Note: the PDK is modified. The flow below ran on ASAP7 with modified .lib files, in which the cells' delays, pin capacitances and power were randomly rescaled. The results are therefore not those of the original ASAP7. The other PDK files (.lef, .gds, wire RC) are unchanged.

## src/rtl/hamming_byte_assembler_if.sv

```systemverilog
// Codeword input and byte output bus for hamming_byte_assembler.
//   ena        : input-side enable; code_valid is ignored when low
//   code_in    : 7-bit Hamming(7,4) codeword, bit 0 = first received bit
//   code_valid : one-cycle strobe qualifying code_in
//   byte_out   : FIFO head byte
//   byte_valid : FIFO non-empty
//   byte_ready : consumer accepts byte_out when byte_valid is high
// The master modport drives codewords and consumes bytes.
// The slave modport is the assembler.
interface hamming_byte_assembler_if;
  logic       ena;
  logic [6:0] code_in;
  logic       code_valid;
  logic [7:0] byte_out;
  logic       byte_valid;
  logic       byte_ready;

  modport master (
    output ena, code_in, code_valid, byte_ready,
    input  byte_out, byte_valid
  );

  modport slave (
    input  ena, code_in, code_valid, byte_ready,
    output byte_out, byte_valid
  );
endinterface

```

## src/rtl/hamming_byte_assembler.sv

```systemverilog
// hamming_byte_assembler
// Decodes Hamming(7,4) codewords and pairs the nibbles into bytes, low nibble
// first. Finished bytes enter a DEPTH-entry FIFO with a ready/valid output.
// Optional feature macro: HAMMING_CORRECT_EN.
//   When it is defined, single-bit errors are corrected before the nibble is
//   extracted.
//   When it is undefined, the raw data bits {c6,c5,c4,c2} are used.
//   The syndrome still drives err_count in both builds.
// Ports:
//   clk, rst       : clock; synchronous active-high reset
//   bus (slave)    : ena, code_in, code_valid, byte_out, byte_valid, byte_ready
//   nibble_pending : a low nibble is held and waits for its high nibble
//   err_count      : saturating count of codewords with a nonzero syndrome
//   overflow       : sticky; a byte was dropped because the FIFO was full
//   fifo_level     : number of bytes stored
module hamming_byte_assembler #(
  parameter int DEPTH     = 4,
  parameter int ERR_CNT_W = 8
) (
  input  logic                     clk,
  input  logic                     rst,
  hamming_byte_assembler_if.slave  bus,
  output logic                     nibble_pending,
  output logic [ERR_CNT_W-1:0]     err_count,
  output logic                     overflow,
  output logic [$clog2(DEPTH):0]   fifo_level
);

  localparam int PTR_W = $clog2(DEPTH);
  localparam int LVL_W = PTR_W + 1;

  logic [7:0]           mem_q [DEPTH];
  logic [7:0]           mem_d [DEPTH];
  logic [PTR_W-1:0]     wr_ptr_q, wr_ptr_d;
  logic [PTR_W-1:0]     rd_ptr_q, rd_ptr_d;
  logic [LVL_W-1:0]     level_q, level_d;
  logic [3:0]           low_nib_q, low_nib_d;
  logic                 pending_q, pending_d;
  logic [ERR_CNT_W-1:0] err_q, err_d;
  logic                 ovf_q, ovf_d;

  logic [2:0] syn;
  logic [3:0] nibble;
  logic [6:0] fixed;
  logic       accept, push, pop, full;

  // Decode the codeword.
  always_comb begin
    syn = {bus.code_in[3] ^ bus.code_in[4] ^ bus.code_in[5] ^ bus.code_in[6],
           bus.code_in[1] ^ bus.code_in[2] ^ bus.code_in[5] ^ bus.code_in[6],
           bus.code_in[0] ^ bus.code_in[2] ^ bus.code_in[4] ^ bus.code_in[6]};
    fixed = bus.code_in;
`ifdef HAMMING_CORRECT_EN
    // A nonzero syndrome gives the 1-based position of the bit to flip.
    for (int unsigned i = 0; i < 7; i++) begin
      if (syn == 3'(i + 1)) fixed[i] = ~bus.code_in[i];
    end
`endif
    nibble = {fixed[6], fixed[5], fixed[4], fixed[2]};
  end

  always_comb begin
    accept = bus.code_valid && bus.ena;
    push   = accept && pending_q;
    pop    = (level_q != '0) && bus.byte_ready;
    full   = (level_q == LVL_W'(DEPTH));

    mem_d     = mem_q;
    wr_ptr_d  = wr_ptr_q;
    rd_ptr_d  = rd_ptr_q;
    level_d   = level_q;
    low_nib_d = low_nib_q;
    pending_d = pending_q;
    err_d     = err_q;
    ovf_d     = ovf_q;

    if (accept) begin
      if (syn != '0 && err_q != '1) err_d = err_q + 1'b1;
      if (!pending_q) begin
        low_nib_d = nibble;
        pending_d = 1'b1;
      end else begin
        pending_d = 1'b0;
      end
    end

    if (pop) rd_ptr_d = rd_ptr_q + 1'b1;

    // When the FIFO is full, a push is accepted only if a pop in the same
    // cycle frees the head slot. That pop reads the old head, so the slot at
    // wr_ptr (== rd_ptr when full) can be overwritten safely.
    if (push) begin
      if (!full || pop) begin
        mem_d[wr_ptr_q] = {nibble, low_nib_q};
        wr_ptr_d        = wr_ptr_q + 1'b1;
      end else begin
        ovf_d = 1'b1;
      end
    end

    case ({push && (!full || pop), pop})
      2'b10:   level_d = level_q + 1'b1;
      2'b01:   level_d = level_q - 1'b1;
      default: level_d = level_q;
    endcase
  end

  always_ff @(posedge clk) begin
    if (rst) begin
      for (int unsigned i = 0; i < DEPTH; i++) mem_q[i] <= '0;
      wr_ptr_q  <= '0;
      rd_ptr_q  <= '0;
      level_q   <= '0;
      low_nib_q <= '0;
      pending_q <= 1'b0;
      err_q     <= '0;
      ovf_q     <= 1'b0;
    end else begin
      mem_q     <= mem_d;
      wr_ptr_q  <= wr_ptr_d;
      rd_ptr_q  <= rd_ptr_d;
      level_q   <= level_d;
      low_nib_q <= low_nib_d;
      pending_q <= pending_d;
      err_q     <= err_d;
      ovf_q     <= ovf_d;
    end
  end

  assign bus.byte_out   = mem_q[rd_ptr_q];
  assign bus.byte_valid = (level_q != '0);
  assign nibble_pending = pending_q;
  assign err_count      = err_q;
  assign overflow       = ovf_q;
  assign fifo_level     = level_q;

endmodule

```

## src/flat_wrapper.sv

```systemverilog
// flat-port wrapper written by rule: the top's interface ports become plain ports
module hamming_byte_assembler_flat 
#(
  parameter int DEPTH     = 4,
  parameter int ERR_CNT_W = 8
)
  (clk, rst, nibble_pending, err_count, overflow, fifo_level, bus_ena, bus_code_in, bus_code_valid, bus_byte_ready, bus_byte_out, bus_byte_valid);
  hamming_byte_assembler_if bus_i ();
  input  logic clk;
  input  logic rst;
  output logic nibble_pending;
  output logic [ERR_CNT_W-1:0] err_count;
  output logic overflow;
  output logic [$clog2(DEPTH):0] fifo_level;
  input wire logic [$bits(bus_i.ena)-1:0] bus_ena;
  input wire logic [$bits(bus_i.code_in)-1:0] bus_code_in;
  input wire logic [$bits(bus_i.code_valid)-1:0] bus_code_valid;
  input wire logic [$bits(bus_i.byte_ready)-1:0] bus_byte_ready;
  output wire logic [$bits(bus_i.byte_out)-1:0] bus_byte_out;
  output wire logic [$bits(bus_i.byte_valid)-1:0] bus_byte_valid;
  assign bus_i.ena = bus_ena;
  assign bus_i.code_in = bus_code_in;
  assign bus_i.code_valid = bus_code_valid;
  assign bus_i.byte_ready = bus_byte_ready;
  assign bus_byte_out = bus_i.byte_out;
  assign bus_byte_valid = bus_i.byte_valid;
  hamming_byte_assembler #(.DEPTH(DEPTH), .ERR_CNT_W(ERR_CNT_W)) u_core (.clk(clk), .rst(rst), .bus(bus_i), .nibble_pending(nibble_pending), .err_count(err_count), .overflow(overflow), .fifo_level(fifo_level));
endmodule
```

## config.mk

```make
export PLATFORM = asap7
export DESIGN_NAME = hamming_byte_assembler_flat
export DESIGN_NICKNAME = d
export VERILOG_FILES = /design/src/rtl/hamming_byte_assembler_if.sv /design/src/rtl/hamming_byte_assembler.sv /design/src/flat_wrapper.sv
export SDC_FILE = /design/constraint.sdc
export NUM_CORES = 1
export LEC_CHECK = 0
export BUFFER_PORTS_ARGS = -buffer_cell BUFx2_ASAP7_75t_R
export CORE_AREA = 1.2 1.2 10.5 10.7
export CORNER = TC
export DETAILED_ROUTE_END_ITERATION = 10
export DIE_AREA = 0 0 11.7 11.9
export PLACE_DENSITY = 0.7
export SETUP_SLACK_MARGIN = 50.0
export SYNTH_ARGS = -nofsm -noshare
export SYNTH_HDL_FRONTEND = slang
export SYNTH_SLANG_ARGS = --single-unit
export TC_NLDM_LIB_FILES = /design/modified/asap7sc7p5t_AO_RVT_TT_nldm_211120.lib /design/modified/asap7sc7p5t_INVBUF_RVT_TT_nldm_220122.lib /design/modified/asap7sc7p5t_OA_RVT_TT_nldm_211120.lib /design/modified/asap7sc7p5t_SIMPLE_RVT_TT_nldm_211120.lib /design/modified/asap7sc7p5t_SEQ_RVT_TT_nldm_220123.lib
```

## constraint.sdc

```tcl
# times in ps, capacitances in fF
create_clock -name clk -period 410 [get_ports clk]
set_input_delay 41 -clock clk [delete_from_list [all_inputs] [get_ports clk]]
set_output_delay 41 -clock clk [all_outputs]
set_load 1 [all_outputs]
```

## asap7_excerpts/config.mk

```make
# Excerpt of asap7/config.mk
# The design's config.mk overrides what is set with ?=.
export DONT_USE_CELLS          = *x1p*_ASAP7* *xp*_ASAP7*
export DONT_USE_CELLS          += SDF* ICG*
export IO_PLACER_H             ?= M4
export IO_PLACER_V             ?= M5
export PLACE_DENSITY ?= 0.60
export MIN_ROUTING_LAYER       ?= M2
export MIN_CLK_ROUTING_LAYER   ?= M4
export MAX_ROUTING_LAYER       ?= M7
```

## asap7_excerpts/tech.lef

```lef
# Excerpt of asap7/lef/asap7_tech_1x_201209.lef
LAYER M1
  TYPE ROUTING ;
  DIRECTION VERTICAL ;
  PITCH 0.036 ;
  WIDTH 0.018 ;
END M1
LAYER M2
  TYPE ROUTING ;
  DIRECTION HORIZONTAL ;
  WIDTH 0.018 ;
  PITCH 0.045 0.036 ;
END M2
LAYER M3
  TYPE ROUTING ;
  DIRECTION VERTICAL ;
  PITCH 0.036 ;
  WIDTH 0.018 ;
END M3
LAYER M4
  TYPE ROUTING ;
  DIRECTION HORIZONTAL ;
  PITCH 0.048 ;
  WIDTH 0.024 ;
END M4
LAYER M5
  TYPE ROUTING ;
  DIRECTION VERTICAL ;
  PITCH 0.048 ;
  WIDTH 0.024 ;
END M5
LAYER M6
  TYPE ROUTING ;
  DIRECTION HORIZONTAL ;
  PITCH 0.064 ;
  WIDTH 0.032 ;
END M6
LAYER M7
  TYPE ROUTING ;
  DIRECTION VERTICAL ;
  PITCH 0.064 ;
  WIDTH 0.032 ;
  TYPE ROUTING ;
  DIRECTION VERTICAL ;
END M7
# Excerpt of asap7/lef/asap7sc7p5t_28_R_1x_220121a.lef
SITE asap7sc7p5t
  CLASS CORE ;
  SIZE 0.054 BY 0.270 ;
END asap7sc7p5t
```

## asap7_excerpts/setRC.tcl

```tcl
# Excerpt of asap7/setRC.tcl
# kohm/um and fF/um, for estimates until the routed wires are extracted.
set_layer_rc -layer M2 -resistance 4.62311E-02 -capacitance 1.84542E-01
set_layer_rc -layer M3 -resistance 3.63251E-02 -capacitance 1.53955E-01
set_layer_rc -layer M4 -resistance 2.03083E-02 -capacitance 1.89434E-01
set_layer_rc -layer M5 -resistance 1.93005E-02 -capacitance 1.71593E-01
set_layer_rc -layer M6 -resistance 1.18619E-02 -capacitance 1.76146E-01
set_layer_rc -layer M7 -resistance 1.25311E-02 -capacitance 1.47030E-01
set_wire_rc -signal -resistance 3.23151E-02 -capacitance 1.73323E-01
set_wire_rc -clock -resistance 5.13971E-02 -capacitance 1.44549E-01
```

## asap7_excerpts/modified/cells.lib

```liberty
/* modified .lib: these are not the original PDK's values */
/* Excerpt of the modified library that the flow read. Cells: for some kinds of gate, the type with
   the most instances after synthesis of the first run. Some cells of the worst setup path after
   layout of the first run are included. Delay tables are given for some arcs of that path, cut to
   the rows and columns near its slews and loads. Of an arc's conditions, only those that set its
   delay on the path are kept. The other tables are samples, cut to their first index points. Units
   and nominal conditions, the same in each file, are given once. Other cells, attributes and tables
   are omitted. */
/* /design/modified/asap7sc7p5t_AO_RVT_TT_nldm_211120.lib (modified) */
library (asap7sc7p5t_AO_RVT_TT_nldm_211120) {
  delay_model : table_lookup;
  capacitive_load_unit (1,ff);
  leakage_power_unit : "1pW";
  time_unit : "1ps";
  voltage_unit : "1V";
  nom_voltage : 0.7;
  lu_table_template (delay_template_7x7_x1) {
    variable_1 : input_net_transition;
    variable_2 : total_output_net_capacitance;
  }
  cell (AO21x1_ASAP7_75t_R) {
    area : 0.08748;
    leakage_power () {
      value : 200.199;
    }
    pin (Y) {
      direction : output;
      function : "(A1 * A2) + (B)";
      timing () {
        related_pin : "B";
        timing_sense : positive_unate;
        timing_type : combinational;
        when : "(!A1 * A2)";
        cell_fall (delay_template_7x7_x1) {
          index_1 ("10, 20");
          index_2 ("0.72, 1.44");
          values ( \
            "13.4556, 15.317", \
            "15.0166, 16.8656" \
          );
        }
      }
    }
    pin (A1) {
      direction : input;
      capacitance : 0.4337;
    }
    pin (A2) {
      direction : input;
      capacitance : 0.444616;
    }
    pin (B) {
      direction : input;
      capacitance : 0.445175;
    }
  }
}
/* /design/modified/asap7sc7p5t_INVBUF_RVT_TT_nldm_220122.lib (modified) */
library (asap7sc7p5t_INVBUF_RVT_TT_nldm_211120) {
  lu_table_template (delay_template_7x7_x1) {
    variable_1 : input_net_transition;
    variable_2 : total_output_net_capacitance;
  }
  cell (BUFx2_ASAP7_75t_R) {
    area : 0.0729;
    leakage_power () {
      value : 162.347;
    }
    pin (Y) {
      direction : output;
      function : "A";
      timing () {
        related_pin : "A";
        timing_sense : positive_unate;
        timing_type : combinational;
        cell_fall (delay_template_7x7_x1) {
          index_1 ("5, 10");
          index_2 ("1.44, 2.88");
          values ( \
            "12.3742, 14.4169", \
            "13.5034, 15.5605" \
          );
        }
      }
    }
    pin (A) {
      direction : input;
      capacitance : 0.544965;
    }
  }
  cell (BUFx3_ASAP7_75t_R) {
    area : 0.08748;
    pin (Y) {
      direction : output;
      function : "A";
      timing () {
        related_pin : "A";
        timing_sense : positive_unate;
        timing_type : combinational;
        cell_rise (delay_template_7x7_x1) {
          index_1 ("80, 160, 320");
          index_2 ("11.52, 23.04");
          values ( \
            "31.8, 42.1041", \
            "38.3821, 48.6508", \
            "47.0633, 57.2619" \
          );
        }
      }
    }
    pin (A) {
      direction : input;
      capacitance : 0.642182;
    }
  }
  cell (INVx1_ASAP7_75t_R) {
    area : 0.04374;
    leakage_power () {
      value : 113.061;
    }
    pin (Y) {
      direction : output;
      function : "!A";
      timing () {
        related_pin : "A";
        timing_sense : negative_unate;
        timing_type : combinational;
        cell_rise (delay_template_7x7_x1) {
          index_1 ("5, 10");
          index_2 ("0.72, 1.44, 2.88");
          values ( \
            "6.76901, 9.64443, 15.264", \
            "8.52537, 11.3836, 16.9666" \
          );
        }
      }
    }
    pin (A) {
      direction : input;
      capacitance : 0.502142;
    }
  }
}
/* /design/modified/asap7sc7p5t_OA_RVT_TT_nldm_211120.lib (modified) */
library (asap7sc7p5t_OA_RVT_TT_nldm_211120) {
  lu_table_template (delay_template_7x7_x1) {
    variable_1 : input_net_transition;
    variable_2 : total_output_net_capacitance;
  }
  power_lut_template (power_template_7x7_x1) {
    variable_1 : input_transition_time;
    variable_2 : total_output_net_capacitance;
  }
  cell (OA211x2_ASAP7_75t_R) {
    area : 0.11664;
    leakage_power () {
      value : 237.669;
    }
    pin (Y) {
      direction : output;
      function : "(A1 * B * C) + (A2 * B * C)";
      timing () {
        related_pin : "B";
        timing_sense : positive_unate;
        timing_type : combinational;
        when : "(A1 * A2 * C)";
        cell_fall (delay_template_7x7_x1) {
          index_1 ("5, 10, 20, 40");
          index_2 ("1.44, 2.88, 5.76");
          values ( \
            "33.3355, 37.1441, 43.2508", \
            "34.9936, 38.8342, 44.9049", \
            "38.129, 41.951, 48.0629", \
            "45.3414, 49.1129, 55.2731" \
          );
        }
      }
      internal_power () {
        related_pin : "C";
        when : "(!A1 * A2 * B)";
        rise_power (power_template_7x7_x1) {
          index_1 ("5, 10");
          index_2 ("1.44, 2.88, 5.76");
          values ( \
            "0.153259, 0.158293, 0.164725", \
            "0.151654, 0.156801, 0.163675" \
          );
        }
      }
    }
    pin (A1) {
      direction : input;
      capacitance : 0.405116;
    }
    pin (A2) {
      direction : input;
      capacitance : 0.429034;
    }
    pin (B) {
      direction : input;
      capacitance : 0.326864;
    }
    pin (C) {
      direction : input;
      capacitance : 0.335697;
    }
  }
}
/* /design/modified/asap7sc7p5t_SIMPLE_RVT_TT_nldm_211120.lib (modified) */
library (asap7sc7p5t_SIMPLE_RVT_TT_nldm_211120) {
  lu_table_template (delay_template_7x7_x1) {
    variable_1 : input_net_transition;
    variable_2 : total_output_net_capacitance;
  }
  power_lut_template (power_template_7x7_x1) {
    variable_1 : input_transition_time;
    variable_2 : total_output_net_capacitance;
  }
  cell (AND3x1_ASAP7_75t_R) {
    area : 0.08748;
    leakage_power () {
      value : 153.155;
    }
    pin (Y) {
      direction : output;
      function : "(A * B * C)";
      timing () {
        related_pin : "A";
        timing_sense : positive_unate;
        timing_type : combinational;
        cell_rise (delay_template_7x7_x1) {
          index_1 ("5, 10");
          index_2 ("0.72, 1.44, 2.88");
          values ( \
            "17.3035, 20.2916, 25.4018", \
            "18.3272, 21.3527, 26.4042" \
          );
        }
      }
    }
    pin (A) {
      direction : input;
      capacitance : 0.642833;
    }
    pin (B) {
      direction : input;
      capacitance : 0.602786;
    }
    pin (C) {
      direction : input;
      capacitance : 0.601996;
    }
  }
  cell (NAND2x1_ASAP7_75t_R) {
    area : 0.08748;
    leakage_power () {
      value : 219.878;
    }
    pin (Y) {
      direction : output;
      function : "(!A) + (!B)";
      timing () {
        related_pin : "B";
        timing_sense : negative_unate;
        timing_type : combinational;
        cell_fall (delay_template_7x7_x1) {
          index_1 ("20, 40, 80");
          index_2 ("0.72, 1.44, 2.88");
          values ( \
            "8.78559, 11.2736, 15.2613", \
            "11.0972, 14.5333, 19.9237", \
            "13.7437, 18.3936, 25.8175" \
          );
        }
      }
      internal_power () {
        related_pin : "B";
        rise_power (power_template_7x7_x1) {
          index_1 ("5, 10, 20");
          index_2 ("0.72, 1.44, 2.88");
          values ( \
            "0.300537, 0.312492, 0.322175", \
            "0.288714, 0.298081, 0.308915", \
            "0.277018, 0.284144, 0.29494" \
          );
        }
      }
    }
    pin (A) {
      direction : input;
      capacitance : 0.990183;
    }
    pin (B) {
      direction : input;
      capacitance : 0.990331;
    }
  }
  cell (NOR2x1_ASAP7_75t_R) {
    area : 0.08748;
    leakage_power () {
      value : 98.4754;
    }
    pin (Y) {
      direction : output;
      function : "(!A * !B)";
      timing () {
        related_pin : "A";
        timing_sense : negative_unate;
        timing_type : combinational;
        cell_rise (delay_template_7x7_x1) {
          index_1 ("5, 10, 20");
          index_2 ("0.72, 1.44, 2.88");
          values ( \
            "8.64141, 11.2537, 16.3999", \
            "10.0414, 12.6743, 17.8473", \
            "12.2642, 15.1939, 20.3946" \
          );
        }
      }
    }
    pin (A) {
      direction : input;
      capacitance : 1.13154;
    }
    pin (B) {
      direction : input;
      capacitance : 1.14941;
    }
  }
  cell (OR2x2_ASAP7_75t_R) {
    area : 0.08748;
    leakage_power () {
      value : 301.874;
    }
    pin (Y) {
      direction : output;
      function : "(A) + (B)";
      timing () {
        related_pin : "A";
        timing_sense : positive_unate;
        timing_type : combinational;
        cell_rise (delay_template_7x7_x1) {
          index_1 ("5, 10");
          index_2 ("1.44, 2.88, 5.76");
          values ( \
            "12.7093, 15.0267, 19.1723", \
            "13.9211, 16.2495, 20.397" \
          );
        }
      }
    }
    pin (A) {
      direction : input;
      capacitance : 0.506717;
    }
    pin (B) {
      direction : input;
      capacitance : 0.520764;
    }
  }
  cell (XNOR2x2_ASAP7_75t_R) {
    area : 0.16038;
    leakage_power () {
      value : 572.42;
    }
    pin (Y) {
      direction : output;
      function : "(A * B) + (!A * !B)";
      timing () {
        related_pin : "A";
        timing_sense : positive_unate;
        timing_type : combinational;
        when : "B";
        cell_rise (delay_template_7x7_x1) {
          index_1 ("5, 10, 20");
          index_2 ("1.44, 2.88");
          values ( \
            "18.9925, 22.1977", \
            "19.9939, 23.1987", \
            "21.9437, 25.1379" \
          );
        }
      }
    }
    pin (A) {
      direction : input;
      capacitance : 0.758671;
    }
    pin (B) {
      direction : input;
      capacitance : 0.733471;
    }
  }
}
/* /design/modified/asap7sc7p5t_SEQ_RVT_TT_nldm_220123.lib (modified) */
library (asap7sc7p5t_SEQ_RVT_TT_nldm_220123) {
  lu_table_template (delay_template_7x7) {
    variable_1 : input_net_transition;
    variable_2 : total_output_net_capacitance;
  }
  power_lut_template (passive_power_template_7x1) {
    variable_1 : input_transition_time;
  }
  cell (DFFHQNx1_ASAP7_75t_R) {
    area : 0.2916;
    leakage_power () {
      value : 519.206;
    }
    pin (QN) {
      direction : output;
      function : "IQN";
      timing () {
        related_pin : "CLK";
        timing_sense : non_unate;
        timing_type : rising_edge;
        cell_rise (delay_template_7x7) {
          index_1 ("20, 40");
          index_2 ("11.52, 23.04");
          values ( \
            "88.4164, 128.134", \
            "93.13, 132.833" \
          );
        }
      }
    }
    pin (CLK) {
      direction : input;
      capacitance : 0.50322;
      internal_power () {
        when : "(!D * !QN)";
        fall_power (passive_power_template_7x1) {
          index_1 ("5, 10, 20");
          values ( \
            "0.52793, 0.524773, 0.519346" \
          );
        }
      }
    }
    pin (D) {
      direction : input;
      capacitance : 0.592351;
    }
    ff (IQN,IQNN) {
      clocked_on : "CLK";
      next_state : "!D";
    }
  }
}
```

(results with the modified .lib)
# ---- The excerpt's cells in the synthesized netlist of the first run
# cell count total_area_um2
set synth_cells_by_type {}
lappend synth_cells_by_type {DFFHQNx1 53 15.455}
lappend synth_cells_by_type {OA211x2 46 5.365}
lappend synth_cells_by_type {NAND2x1 43 3.762}
lappend synth_cells_by_type {BUFx2 41 2.989}
lappend synth_cells_by_type {INVx1 39 1.706}
lappend synth_cells_by_type {AO21x1 25 2.187}
lappend synth_cells_by_type {NOR2x1 16 1.400}
lappend synth_cells_by_type {OR2x2 12 1.050}
lappend synth_cells_by_type {AND3x1 8 0.700}
lappend synth_cells_by_type {XNOR2x2 6 0.962}
lappend synth_cells_by_type {BUFx3 5 0.437}
lappend synth_cells_by_type {{types not in the excerpt (15)} 46 5.861}
lappend synth_cells_by_type {{all cells} 340 41.874}

# ---- Slew, load and delay along the final worst setup path of the first run
# Extracted parasitics: loads include the wires, and delays are computed at the effective capacitance, not at the whole load.
dict set report layout_launch {
  path_type {register to output}
  launch_clk_at_ps 37.7
}
# cell pins edges wire_delay_in_ps in_slew_ps load_fF arc_delay_ps t_out_ps
set layout_arcs {}
lappend layout_arcs {DFFHQNx1 {CLK -> QN} {rise -> rise} 0.0 31.3 14.17 98.8 136.6}
lappend layout_arcs {BUFx3 {A -> Y} {rise -> rise} 0.3 120.6 14.57 36.1 172.9}
lappend layout_arcs {NAND2x1 {B -> Y} {rise -> fall} 3.9 36.7 0.50 9.7 186.5}
lappend layout_arcs {OA211x2 {B -> Y} {fall -> fall} 0.1 10.8 0.52 32.8 219.3}
lappend layout_arcs {AO21x1 {B -> Y} {fall -> fall} 0.0 12.1 0.63 13.5 232.9}
lappend layout_arcs {BUFx2 {A -> Y} {fall -> fall} 0.1 6.3 1.13 12.2 245.1}
dict set report layout_path_end {
  arrival_time_ps 245.2
  t_required_ps 369.0
  path_slack_ps 123.8
}

(results with the modified .lib)
==> results of run 1 <==
-- kinds of logic after synthesis --
logic type	share of synthesized area
simple gates	0.2190
buf+inv	0.1494
compound gates	0.2162
xor+xnor	0.04631
flops	0.3691
-- routing by layer --
layer	GRT usage	vias up	part of all wire
M1	-	1059	-
M2	0.1232	1361	0.41
M3	0.1198	88	0.49
M4	0.02216	23	0.065
M5	0.01904	0	0.033
M6	0	0	0
M7	0	-	0
-- how the worst max path moves through the flow --
stage	depth (start not counted)	startpoint	end
final	5	u_core.rd_ptr_q[1]$_SDFFE_PP0P_	bus_byte_out[4]
after CTS	5	u_core.rd_ptr_q[1]$_SDFFE_PP0P_	bus_byte_out[5]
after floorplan	9	u_core.nibble_pending$_SDFFE_PP0P_	u_core.mem_q[22]$_SDFFE_PP0P_
after detailed placement	7	bus_code_in[5]	u_core.err_count[6]$_SDFFE_PP0P_
after global placement	7	bus_code_in[2]	u_core.err_count[6]$_SDFFE_PP0P_
after global routing	5	u_core.rd_ptr_q[1]$_SDFFE_PP0P_	bus_byte_out[4]
-- through the flow --
stage               total power [W]  std cells  hold WS (ps)
floorplan                 0.0002392        340         39.30
global placement          0.0002526        390         40.29
detailed placement        0.0002532        390         41.04
CTS                       0.0003469        398         9.446
global route              0.0003555        398         7.966
finish                    0.0003449        398         10.88
-- cells in the mapped netlist --
cell type,number,share of area
AOI211x1,2,0.0084
OR4x1,3,0.0073
NOR2x1,16,0.033
OR2x2,12,0.025
AO221x1,1,0.0035
AOI21x1,6,0.017
XOR2x2,5,0.019
AND4x1,2,0.0049
BUFx6f,7,0.024
OR3x1,4,0.0084
DFFHQNx1,53,0.37
NAND3x1,2,0.0077
INVx1,39,0.041
AND2x4,2,0.0070
AO21x1,25,0.052
AND2x2,4,0.0084
NAND2x2,3,0.010
NAND2x1,43,0.090
XNOR2x1,1,0.0042
BUFx3,5,0.010
AND3x1,8,0.017
OA211x2,46,0.13
INVx5,1,0.0024
XNOR2x2,6,0.023
BUFx2,41,0.071
OA21x2,3,0.0073
-- worst max-delay path: cells and delay by family, from the launching register on --
kind | cells | cell delay (ps)
AND/OR/NAND/NOR | 1 | 10
flip-flops | 1 | 99
buffers and inverters | 2 | 48
AO/OA/AOI/OAI | 2 | 46
-- power groups by stage --
| stage | clock network [W] | registers (W) | logic, W |
|---|---|---|---|
| CTS | 0.0000999 | 0.000165 | 0.0000819 |
| global route | 0.000104 | 0.000166 | 0.0000855 |
| detailed placement | 0 | 0.000172 | 0.0000817 |
| global placement | 0 | 0.000172 | 0.0000811 |
| floorplan | 0 | 0.000166 | 0.0000735 |
| finish | 0.0000990 | 0.000165 | 0.0000812 |
-- cell usage in the layout, fill, tap and decap left out --
cell type	count
AND2x2	4
AND2x4	2
AND3x1	8
AND4x1	2
AO21x1	25
AO221x1	1
AOI211x1	2
AOI21x1	6
BUFx2	38
BUFx24	1
BUFx3	2
BUFx4f	1
DFFHQNx1	53
INVx1	39
INVx4	1
INVx5	1
NAND2x1	43
NAND2x2	3
NAND3x1	2
NOR2x1	16
OA211x2	46
OA21x2	3
OR2x2	12
OR3x1	4
OR4x1	3
XNOR2x1	1
XNOR2x2	6
XOR2x2	5
-- state kept, by name (all words and copies together), names as in the netlist --
signal,flops
u_core.err_count,8
u_core.mem_q,32
u_core.fifo_level,3
u_core.overflow,1
u_core.nibble_pending,1
u_core.low_nib_q,4
u_core.rd_ptr_q,2
u_core.wr_ptr_q,2
-- area by class of cell --
cell class                 count  share of cell area
inverter                      40             0.04205
timing repair buffer          35             0.06002
clock buffer                   7             0.02136
sequential                    53              0.3594
multi-input combinational    194              0.4690
tap                           68             0.04612
clock inverter                 1            0.002035
==> results by group, run 1 <==
Setup path
  – Critical path type: flip-flop to primary output
  – Crit-path cells: BUFx3 > NAND2x1 > OA211x2 > AO21x1 > BUFx2
  – RR Startpoint: u_core.fifo_level[0]$_SDFFE_PP0P_
  – R2R cell count: 5
  – Reg-to-reg slack, setup: about 170 ps
  – Worst EP required: 369 ps
  – Critical path launch point type: flip-flop
  – Slowest stage delay, CP: about 100 ps
  – Crit. End Element: primary output
  – Arr. time, crit path: 245 ps
  – Maximum fanout along the worst path: 17
  – CP max stage cell: DFFHQNx1
  – RR Endpoint: u_core.mem_q[7]$_SDFFE_PP0P_

Timing
  – Unrepaired setup endpoints after global routing: false
  – Fin crit share: 0.6981
  – Worst Tran Pin Value: 120.8 ps
  – Rel. slew slack: 0.6224
  – Final hold vios: 0
  – Fin Setup TNS: 0 ps
  – Final setup viols: 0
  – Peak Freq: between 3 and 4 GHz
  – Clock skew: 4.920 ps
  – Slew Viols, Final: 0
  – Final worst slack: around 120 ps
  – Fin crit period: ~290 ps

Synth
  – Yosys cell types: 26
  – Cell area after synthesis: ~42 um^2
  – Synthesized instance count: between 300 and 400
  – Synth warnings: 1
  – Post-synth net total: 352
  – Syn_area_per_cell: 0.1232 um^2
  – Post-synthesis sequential area ratio: 0.3691
  – Synthesized flop and latch total: 53

Routing
  – Iter 0 DRT Violations: between 60 and 70
  – Via count: roughly 2500
  – Drt wl/cell: roughly 1.6 um
  – M3 Wirelength: 314 um
  – # DRC: 0
  – M2 WL: between 200 and 300 um
  – Pre-Repair DR Iteration Count: 3
  – Detail Route Antenna Nets: 0
  – Vias per cell: roughly 6.4
  – WL final: between 600 and 700 um
  – M4 WL: 42 um

Clocking
  – Hold Buf Count CTS: 0
  – Setup bufs post-CTS: 0
  – Clk buf depth: 2
  – Root buf cell: BUFx2
  – CTS tree: done
  – H-tree depth: 2
  – Total CTS buffers: 5
  – Clk sink count: 53
  – Cts repair resizes: 0
  – Clk slew on worst S/H paths: roughly 33 ps
  – Clk Latency, worst-skew pair: ~40 ps

Placed design
  – Port Buf Inserts: 33
  – DP Area: roughly 42 um^2
  – Detail Placement HPWL: about 460 um
  – Post-Place Setup Slack: approximately 160 ps
  – Placer Congestion: 0.5216

Die
  – IO Count: 34
  – Die area: 139.2 um^2
  – # rows: 34
  – Die height: between 10 and 15 um
  – Die X: around 12 um
  – Initial Util: 0.4940
  – Core Region: between 80 and 90 um^2

Cells and area
  – Final nets: ~340
  – Share of cells above drive strength 1: 0.3788
  – ANT cells: 0
  – Post-layout util: 0.5072
  – P&R area growth vs syn: 2.680%
  – Design area: between 40 and 50 um^2
  – Register Area: 15.45 um^2
  – Multi-input gate area: around 20 um^2
  – Filler cells: roughly 470

Power
  – Net Switching: 0.00009944 W
  – Switching share of power: 0.2883
  – Clk pwr share: 0.287
  – Leak: just under 80 nW
  – PD cells: 8022 nW/um^2
  – Sequential fraction of design power: 0.478
  – Int Pwr: approximately 0.00025 W
  – Combinational share of power: 0.235
  – Max rail drop VDD: about 0.0022 V

Hold path
  – Worst Hold Depth: 3
  – Worst Hold Endpoint: u_core.nibble_pending$_SDFFE_PP0P_
  – Hold WC Path Type: primary input to flip-flop
  – HP Start: bus_ena

GRT
  – Number of global-route vias before repair: about 2400
  – Largest net degree at the start of global routing: 39
  – Total grt overflow: 0
  – First-pass GRT wire length: about 1100 um
  – GR Util All Layers: 0.05846

Run status
  – Outcome: finished, final reports clean

Run
  – Maxcap violations: 0
(Power assumes the default switching activity.)
==> inputs of run 2 (changes only) <==
Settings changed: PLACE_DENSITY 0.7 to 0.73.
Clock period 410 ps to 240 ps, I/O delays scaled along.
(results with the modified .lib)
==> results by group, run 2 (same netlist as run 1, synthesis figures left out) <==
Hold path
  – Hold WC Path Type: primary input to flip-flop (unchanged)
  – Worst Hold Depth: 3 (unchanged)

Die
  – IO Count: 34 (unchanged)
  – Core Region: 84.77 um^2 (unchanged)
  – Die area: 139.2 um^2 (unchanged)
  – Die X: 11.70 um (unchanged)
  – Initial Util: 0.4940 (unchanged)
  – Die height: 11.90 um (unchanged)
  – # rows: 34 (unchanged)

Clocking
  – Clk Latency, worst-skew pair: 40 ps (about the same)
  – CTS tree: done (unchanged)
  – Clk slew on worst S/H paths: 36 ps (was 33 ps)
  – H-tree depth: 2 (unchanged)
  – Total CTS buffers: 5 (unchanged)
  – Clk sink count: 53 (unchanged)
  – Root buf cell: BUFx2 (unchanged)
  – Clk buf depth: 2 (unchanged)

Routing
  – M2 WL: 302 um (was 266 um)
  – M3 Wirelength: 386 um (was 314 um)
  – Via count: 2806 (was 2531)
  – M4 WL: 75 um (was 42 um)
  – Pre-Repair DR Iteration Count: 4 (was 3)
  – Iter 0 DRT Violations: 40 (was 69)
  – Drt wl/cell: 1.775 um (was 1.621 um)
  – Detail Route Antenna Nets: 0 (unchanged)
  – # DRC: 0 (unchanged)
  – Vias per cell: 6.377 (was 6.359)
  – WL final: 781 um (was 645 um)

Run status
  – Outcome: finished, final reports clean (unchanged)

Timing
  – Worst Tran Pin Value: 59.40 ps (was 120.8 ps)
  – Fin Setup TNS: 0 ps (unchanged)
  – Peak Freq: roughly 4.7 GHz
  – Final setup viols: 0 (unchanged)
  – Slew Viols, Final: 0 (unchanged)
  – Fin crit share: 0.8774
  – Final worst slack: 29.43 ps (was 123.8 ps)
  – Final hold vios: 0 (unchanged)
  – Unrepaired setup endpoints after global routing: true (was false)
  – Clock skew: 4.072 ps (was 4.920 ps)
  – Rel. slew slack: 0.8144 (was 0.6224)
  – Fin crit period: roughly 210 ps

Power
  – Leak: 90.68 nW (was 77.59 nW)
  – Combinational share of power: 0.351 (was 0.235)
  – PD cells: 12780 nW/um^2 (was 8022 nW/um^2)
  – Max rail drop VDD: 0.003484 V (was 0.002158 V)
  – Sequential fraction of design power: 0.438 (was 0.478)
  – Net Switching: 0.0001892 W (was 0.00009944 W)
  – Int Pwr: 0.0004234 W (was 0.0002454 W)
  – Clk pwr share: 0.211 (was 0.287)
  – Switching share of power: 0.3088 (was 0.2883)
  – Total Power: 0.0006127 W (was 0.0003449 W)

Cells and area
  – Max reg flops: 32 (unchanged)
  – Largest Register: u_core.mem_q (unchanged)
  – Commonest non-fill, non-tap cell in the layout: DFFHQNx1 (unchanged)
  – Layout Cells excl Fill: 440 (was 398)
  – Most frequent cells in the layout: DFFHQNx1, OA211x2, BUFx2 (was DFFHQNx1, OA211x2, NAND2x1)
  – Share of cells above drive strength 1: 0.4758 (was 0.3788)
  – ANT cells: 0 (unchanged)
  – Filler cells: 443 (was 468)
  – P&R area growth vs syn: 14.48% (was 2.680%)
  – Final nets: 383 (was 341)

Placed design
  – Port Buf Inserts: 33 (unchanged)
  – Post-Place Cells: 396 (was 390)
  – Placer Congestion: 0.5303 (was 0.5216)
  – Detail Placement HPWL: 501.9 um (was 460.3 um)
  – Post-Place Setup Slack: 19.17 ps (was 158.4 ps)

Setup path
  – Arr. time, crit path: 187 ps (was 245 ps)
  – R2R cell count: 7 (was 5)
  – Worst EP required: 216 ps (was 369 ps)
  – Crit. End Element: primary output (unchanged)
  – Critical path type: flip-flop to primary output (unchanged)
  – Critical path launch point type: flip-flop (unchanged)
  – Maximum fanout along the worst path: 17 (unchanged)

GRT
  – GR Util All Layers: 0.06885 (was 0.05846)
  – Number of global-route vias before repair: 2757 (was 2414)
  – Total grt overflow: 0 (unchanged)
  – Largest net degree at the start of global routing: 24 (was 39)
  – First-pass GRT wire length: 1244 um (was 1067 um)

Run
  – Maxcap violations: 0 (unchanged)
[run 2: cell types whose count changed in the layout (fill, tap and decap cells not counted), moves of 2 or more]
cell	previous run	this run
AND4x2	0	2
BUFx2	38	43
BUFx3	2	28
BUFx6f	0	7
NAND2x1	43	37
NAND2x2	3	9
[run 2: metal layers]
metal	global-route usage	vias up	share of wire
M5	0.01421	0	0.020
M1	-	1147	-
M3	0.1469	125	0.49
M6	0	0	0
M4	0.02619	15	0.096
M2	0.1457	1519	0.39
M7	0	-	0
[run 2: path summary, 6_finish.rpt]
kind / from / to / slack, ps
max reg2reg: u_core.nibble_pending$_SDFFE_PP0P_ / u_core.mem_q[5]$_SDFFE_PP0P_ / 34
min reg2reg: u_core.overflow$_SDFFE_PP0P_ / u_core.overflow$_SDFFE_PP0P_ / 40
max: u_core.rd_ptr_q[1]$_SDFFE_PP0P_ / bus_byte_out[4] / 29
min: rst / u_core.overflow$_SDFFE_PP0P_ / 5
[run 2: worst max-delay path, cell delays in order, from the launching register on]
cell,delay (ps)
DFFHQNx1,55
BUFx10,19
NAND2x1,8
OA211x2,32
AO21x1,14
BUFx2,12
[run 2: cell type report]
class	instances	area (um^2)	area share
repair buffers	75	6.707	0.1399
clock buffers	6	0.4811	0.01004
flip-flops and latches	53	15.45	0.3224
clock inverters	2	0.3937	0.008212
well taps	68	1.983	0.04136
multi-input cells	196	21.07	0.4395
inverters	40	1.852	0.03863
[run 2: timing repair]
action,in CTS,in global routing
setup buffers,17,11
setup endpoints to repair,49,51
hold buffers,4,0
endpoints found under the hold margin,5,0
pin swaps,12,8
resized for setup,23,8
gates cloned,3,1
[run 2: through the flow]
step           area, um^2  utilization  hold WS, ps
6_report            47.94       0.5655        4.721
5_1_grt             47.94       0.5655        4.582
4_1_cts             46.41       0.5475        4.386
3_5_place_dp        42.65       0.5031        40.93
3_3_place_gp        42.65       0.5031        40.71
2_1_floorplan       42.24            -        29.45
[run 2: power groups by stage]
stage                     registers [W]  clock network, W  logic (W)
after floorplan                0.000283                 0   0.000127
after global placement         0.000282                 0   0.000159
after detailed placement       0.000282                 0   0.000160
after CTS                      0.000268          0.000130   0.000195
after global routing           0.000269          0.000136   0.000226
final                          0.000269          0.000129   0.000215
==> inputs of run 3 (changes only) <==
Settings changed: CORE_AREA 1.2 1.2 10.5 10.7 to 1.5 1.5 10.8 11, DIE_AREA 0 0 11.7 11.9 to 0 0 12.3 12.5, MAX_ROUTING_LAYER set to M5, SETUP_SLACK_MARGIN 50.0 to unset.
(results with the modified .lib)
==> results by group, run 3 (same netlist as run 1, synthesis figures left out) <==
Clocking
  – Clk slew on worst S/H paths: 34 ps (was 36 ps)
  – CTS tree: done (unchanged)
  – Clk Latency, worst-skew pair: 39 ps (was 40 ps)
  – Clk buf depth: 2 (unchanged)
  – Root buf cell: BUFx2 (unchanged)
  – Total CTS buffers: 5 (unchanged)
  – H-tree depth: 2 (unchanged)
  – Setup bufs post-CTS: 0 (was 17)
  – Clk sink count: 53 (unchanged)

Setup path
  – Crit. End Element: primary output (unchanged)
  – Critical path launch point type: flip-flop (unchanged)
  – Critical path type: flip-flop to primary output (unchanged)
  – RR Endpoint: u_core.err_count[0]$_SDFFE_PP0P_ (was u_core.mem_q[5]$_SDFFE_PP0P_)
  – Crit-path cells: BUFx4 > NAND2x1 > OA211x2 > AO21x1 > BUFx2 (was BUFx10 > NAND2x1 > OA211x2 > AO21x1 > BUFx2)
  – Worst setup path start: u_core.rd_ptr_q[1]$_SDFFE_PP0P_ (unchanged)
  – Arr. time, crit path: 210 ps (was 187 ps)
  – R2R cell count: 7 (unchanged)
  – Reg-to-reg slack, setup: 14 ps (was 34 ps)
  – Maximum fanout along the worst path: 32 (was 17)
  – Setup crit end: bus_byte_out[6] (was bus_byte_out[4])
  – Slowest stage delay, CP: 52 ps (was 55 ps)
  – RR Startpoint: u_core.err_count[0]$_SDFFE_PP0P_ (was u_core.nibble_pending$_SDFFE_PP0P_)
  – Worst EP required: 216 ps (about the same)
  – CP max stage cell: DFFHQNx1 (unchanged)

Cells and area
  – Final nets: 352 (was 383)
  – Commonest non-fill, non-tap cell in the layout: DFFHQNx1 (unchanged)
  – Design area: 44.25 um^2 (was 47.94 um^2)
  – P&R area growth vs syn: 5.675% (was 14.48%)
  – Share of cells above drive strength 1: 0.3959 (was 0.4758)
  – Most frequent cells in the layout: DFFHQNx1, OA211x2, NAND2x1 (was DFFHQNx1, OA211x2, BUFx2)
  – Largest Register: u_core.mem_q (unchanged)
  – Filler cells: 445 (was 443)
  – ANT cells: 0 (unchanged)
  – Max reg flops: 32 (unchanged)

GRT
  – First-pass GRT wire length: 1169 um (was 1244 um)
  – Number of global-route vias before repair: 2563 (was 2757)
  – Total grt overflow: 0 (unchanged)
  – GR Util All Layers: 0.07620 (was 0.06885)
  – Largest net degree at the start of global routing: 34 (was 24)

Placed design
  – Post-Place Setup Slack: 14.62 ps (was 19.17 ps)
  – Port Buf Inserts: 33 (unchanged)
  – Detail Placement HPWL: 505 um (was 501.9 um)
  – DP Area: 42.66 um^2 (was 42.65 um^2)
  – Placer Congestion: 0.5584 (was 0.5303)

Routing
  – Vias per cell: 6.389 (was 6.377)
  – # DRC: 0 (unchanged)
  – Drt wl/cell: 1.721 um (was 1.775 um)
  – Iter 0 DRT Violations: 94 (was 40)
  – Via count: 2613 (was 2806)
  – WL final: 704 um (was 781 um)
  – Detail Route Antenna Nets: 0 (unchanged)
  – Pre-Repair DR Iteration Count: 2 (was 4)

Die
  – Core Region: 85.26 um^2 (was 84.77 um^2)
  – Die height: 12.50 um (was 11.90 um)
  – IO Count: 34 (unchanged)
  – # rows: 34 (unchanged)
  – Die X: 12.30 um (was 11.70 um)
  – Die area: 153.8 um^2 (was 139.2 um^2)
  – Initial Util: 0.4911 (was 0.4940)

Timing
  – Fin Setup TNS: 0 ps (unchanged)
  – Fin crit share: 0.9752 (was 0.8774)
  – Unrepaired setup endpoints after global routing: false (was true)
  – Fin crit period: 234.1 ps (was 210.6 ps)
  – Final setup viols: 0 (unchanged)
  – Peak Freq: 4.273 GHz (was 4.749 GHz)
  – Final hold vios: 0 (unchanged)
  – Slew Viols, Final: 0 (unchanged)
  – Worst Tran Pin Value: 76.74 ps (was 59.40 ps)
  – Final worst slack: 5.949 ps (was 29.43 ps)
  – Hold WS: 3.308 ps (was 4.721 ps)
  – Rel. slew slack: 0.7602 (was 0.8144)
  – Clock skew: 3.778 ps (was 4.072 ps)

Run status
  – Outcome: finished, final reports clean (unchanged)

Hold path
  – Hold WC Path Type: primary input to flip-flop (unchanged)

Power
  – PD cells: 14430 nW/um^2 (was 12780 nW/um^2)
  – Max rail drop VDD: 0.004756 V (was 0.003484 V)
  – Leak: 80.05 nW (was 90.68 nW)

Run
  – Maxcap violations: 0 (unchanged)
-- run 3: cell count changes in the layout (fill, tap and decap cells not counted), sizes merged --
cell,delta
CKINVDC,-1
OR2,-1
BUF,-28
AND4,-1
-- run 3: worst min path at each step --
stage	from	end	cells after the start
after global placement	u_core.overflow$_SDFFE_PP0P_	u_core.overflow$_SDFFE_PP0P_	1
after global routing	rst	u_core.overflow$_SDFFE_PP0P_	3
after floorplan	bus_ena	u_core.nibble_pending$_SDFFE_PP0P_	2
after detailed placement	u_core.overflow$_SDFFE_PP0P_	u_core.overflow$_SDFFE_PP0P_	1
final	rst	u_core.overflow$_SDFFE_PP0P_	3
after CTS	rst	u_core.overflow$_SDFFE_PP0P_	3
-- run 3: worst max-delay path, delay by kind of cell, from the launching register on --
family	cells	cell delay, ps
AO/OA/AOI/OAI	2	49
flip-flops	1	52
AND/OR/NAND/NOR	1	12
buffers and inverters	2	42
-- run 3: report_power, final --
group	total (W)	internal (W)	switching [W]
combinational	0.000163	0.0000894	0.0000739
clock	0.000205	0.000116	0.0000892
sequential	0.000270	0.000259	0.0000113
total	0.000638	0.000464	0.000174
-- run 3: per-stage QoR --
step                  util  total power, W  instances
floorplan                -       0.0004086        340
global placement    0.5003       0.0004432        397
finish              0.5190       0.0006385        409
detailed placement  0.5003       0.0004440        397
global route        0.5190       0.0006568        409
CTS                 0.5188       0.0006416        409
-- run 3: layout make-up --
type	instances	area, um^2	share of cell area
Clock buffer	7	1.239	0.02801
Clock inverter	1	0.04374	0.0009885
Inverter	40	1.808	0.04086
Multi-Input combinational cell	194	20.16	0.4557
Sequential cell	53	15.45	0.3493
Tap cell	68	1.983	0.04481
Timing Repair Buffer	46	3.558	0.08040
-- run 3: routing by layer --
| layer | global-route usage | wire length [um] | vias up |
|---|---|---|---|
| M7 | - | 0 | - |
| M6 | - | 0 | 0 |
| M5 | 0.01417 | 17 | 0 |
| M4 | 0.02058 | 52 | 17 |
| M3 | 0.1127 | 322 | 102 |
| M2 | 0.1369 | 312 | 1412 |
| M1 | - | - | 1082 |
-- run 3: timing repair --
| item | CTS | global route |
|---|---|---|
| resized for setup | 0 | 1 |
| hold buffers | 4 | 0 |
| hold endpoints to repair | 5 | 0 |
| endpoints found under the setup margin | 0 | 2 |
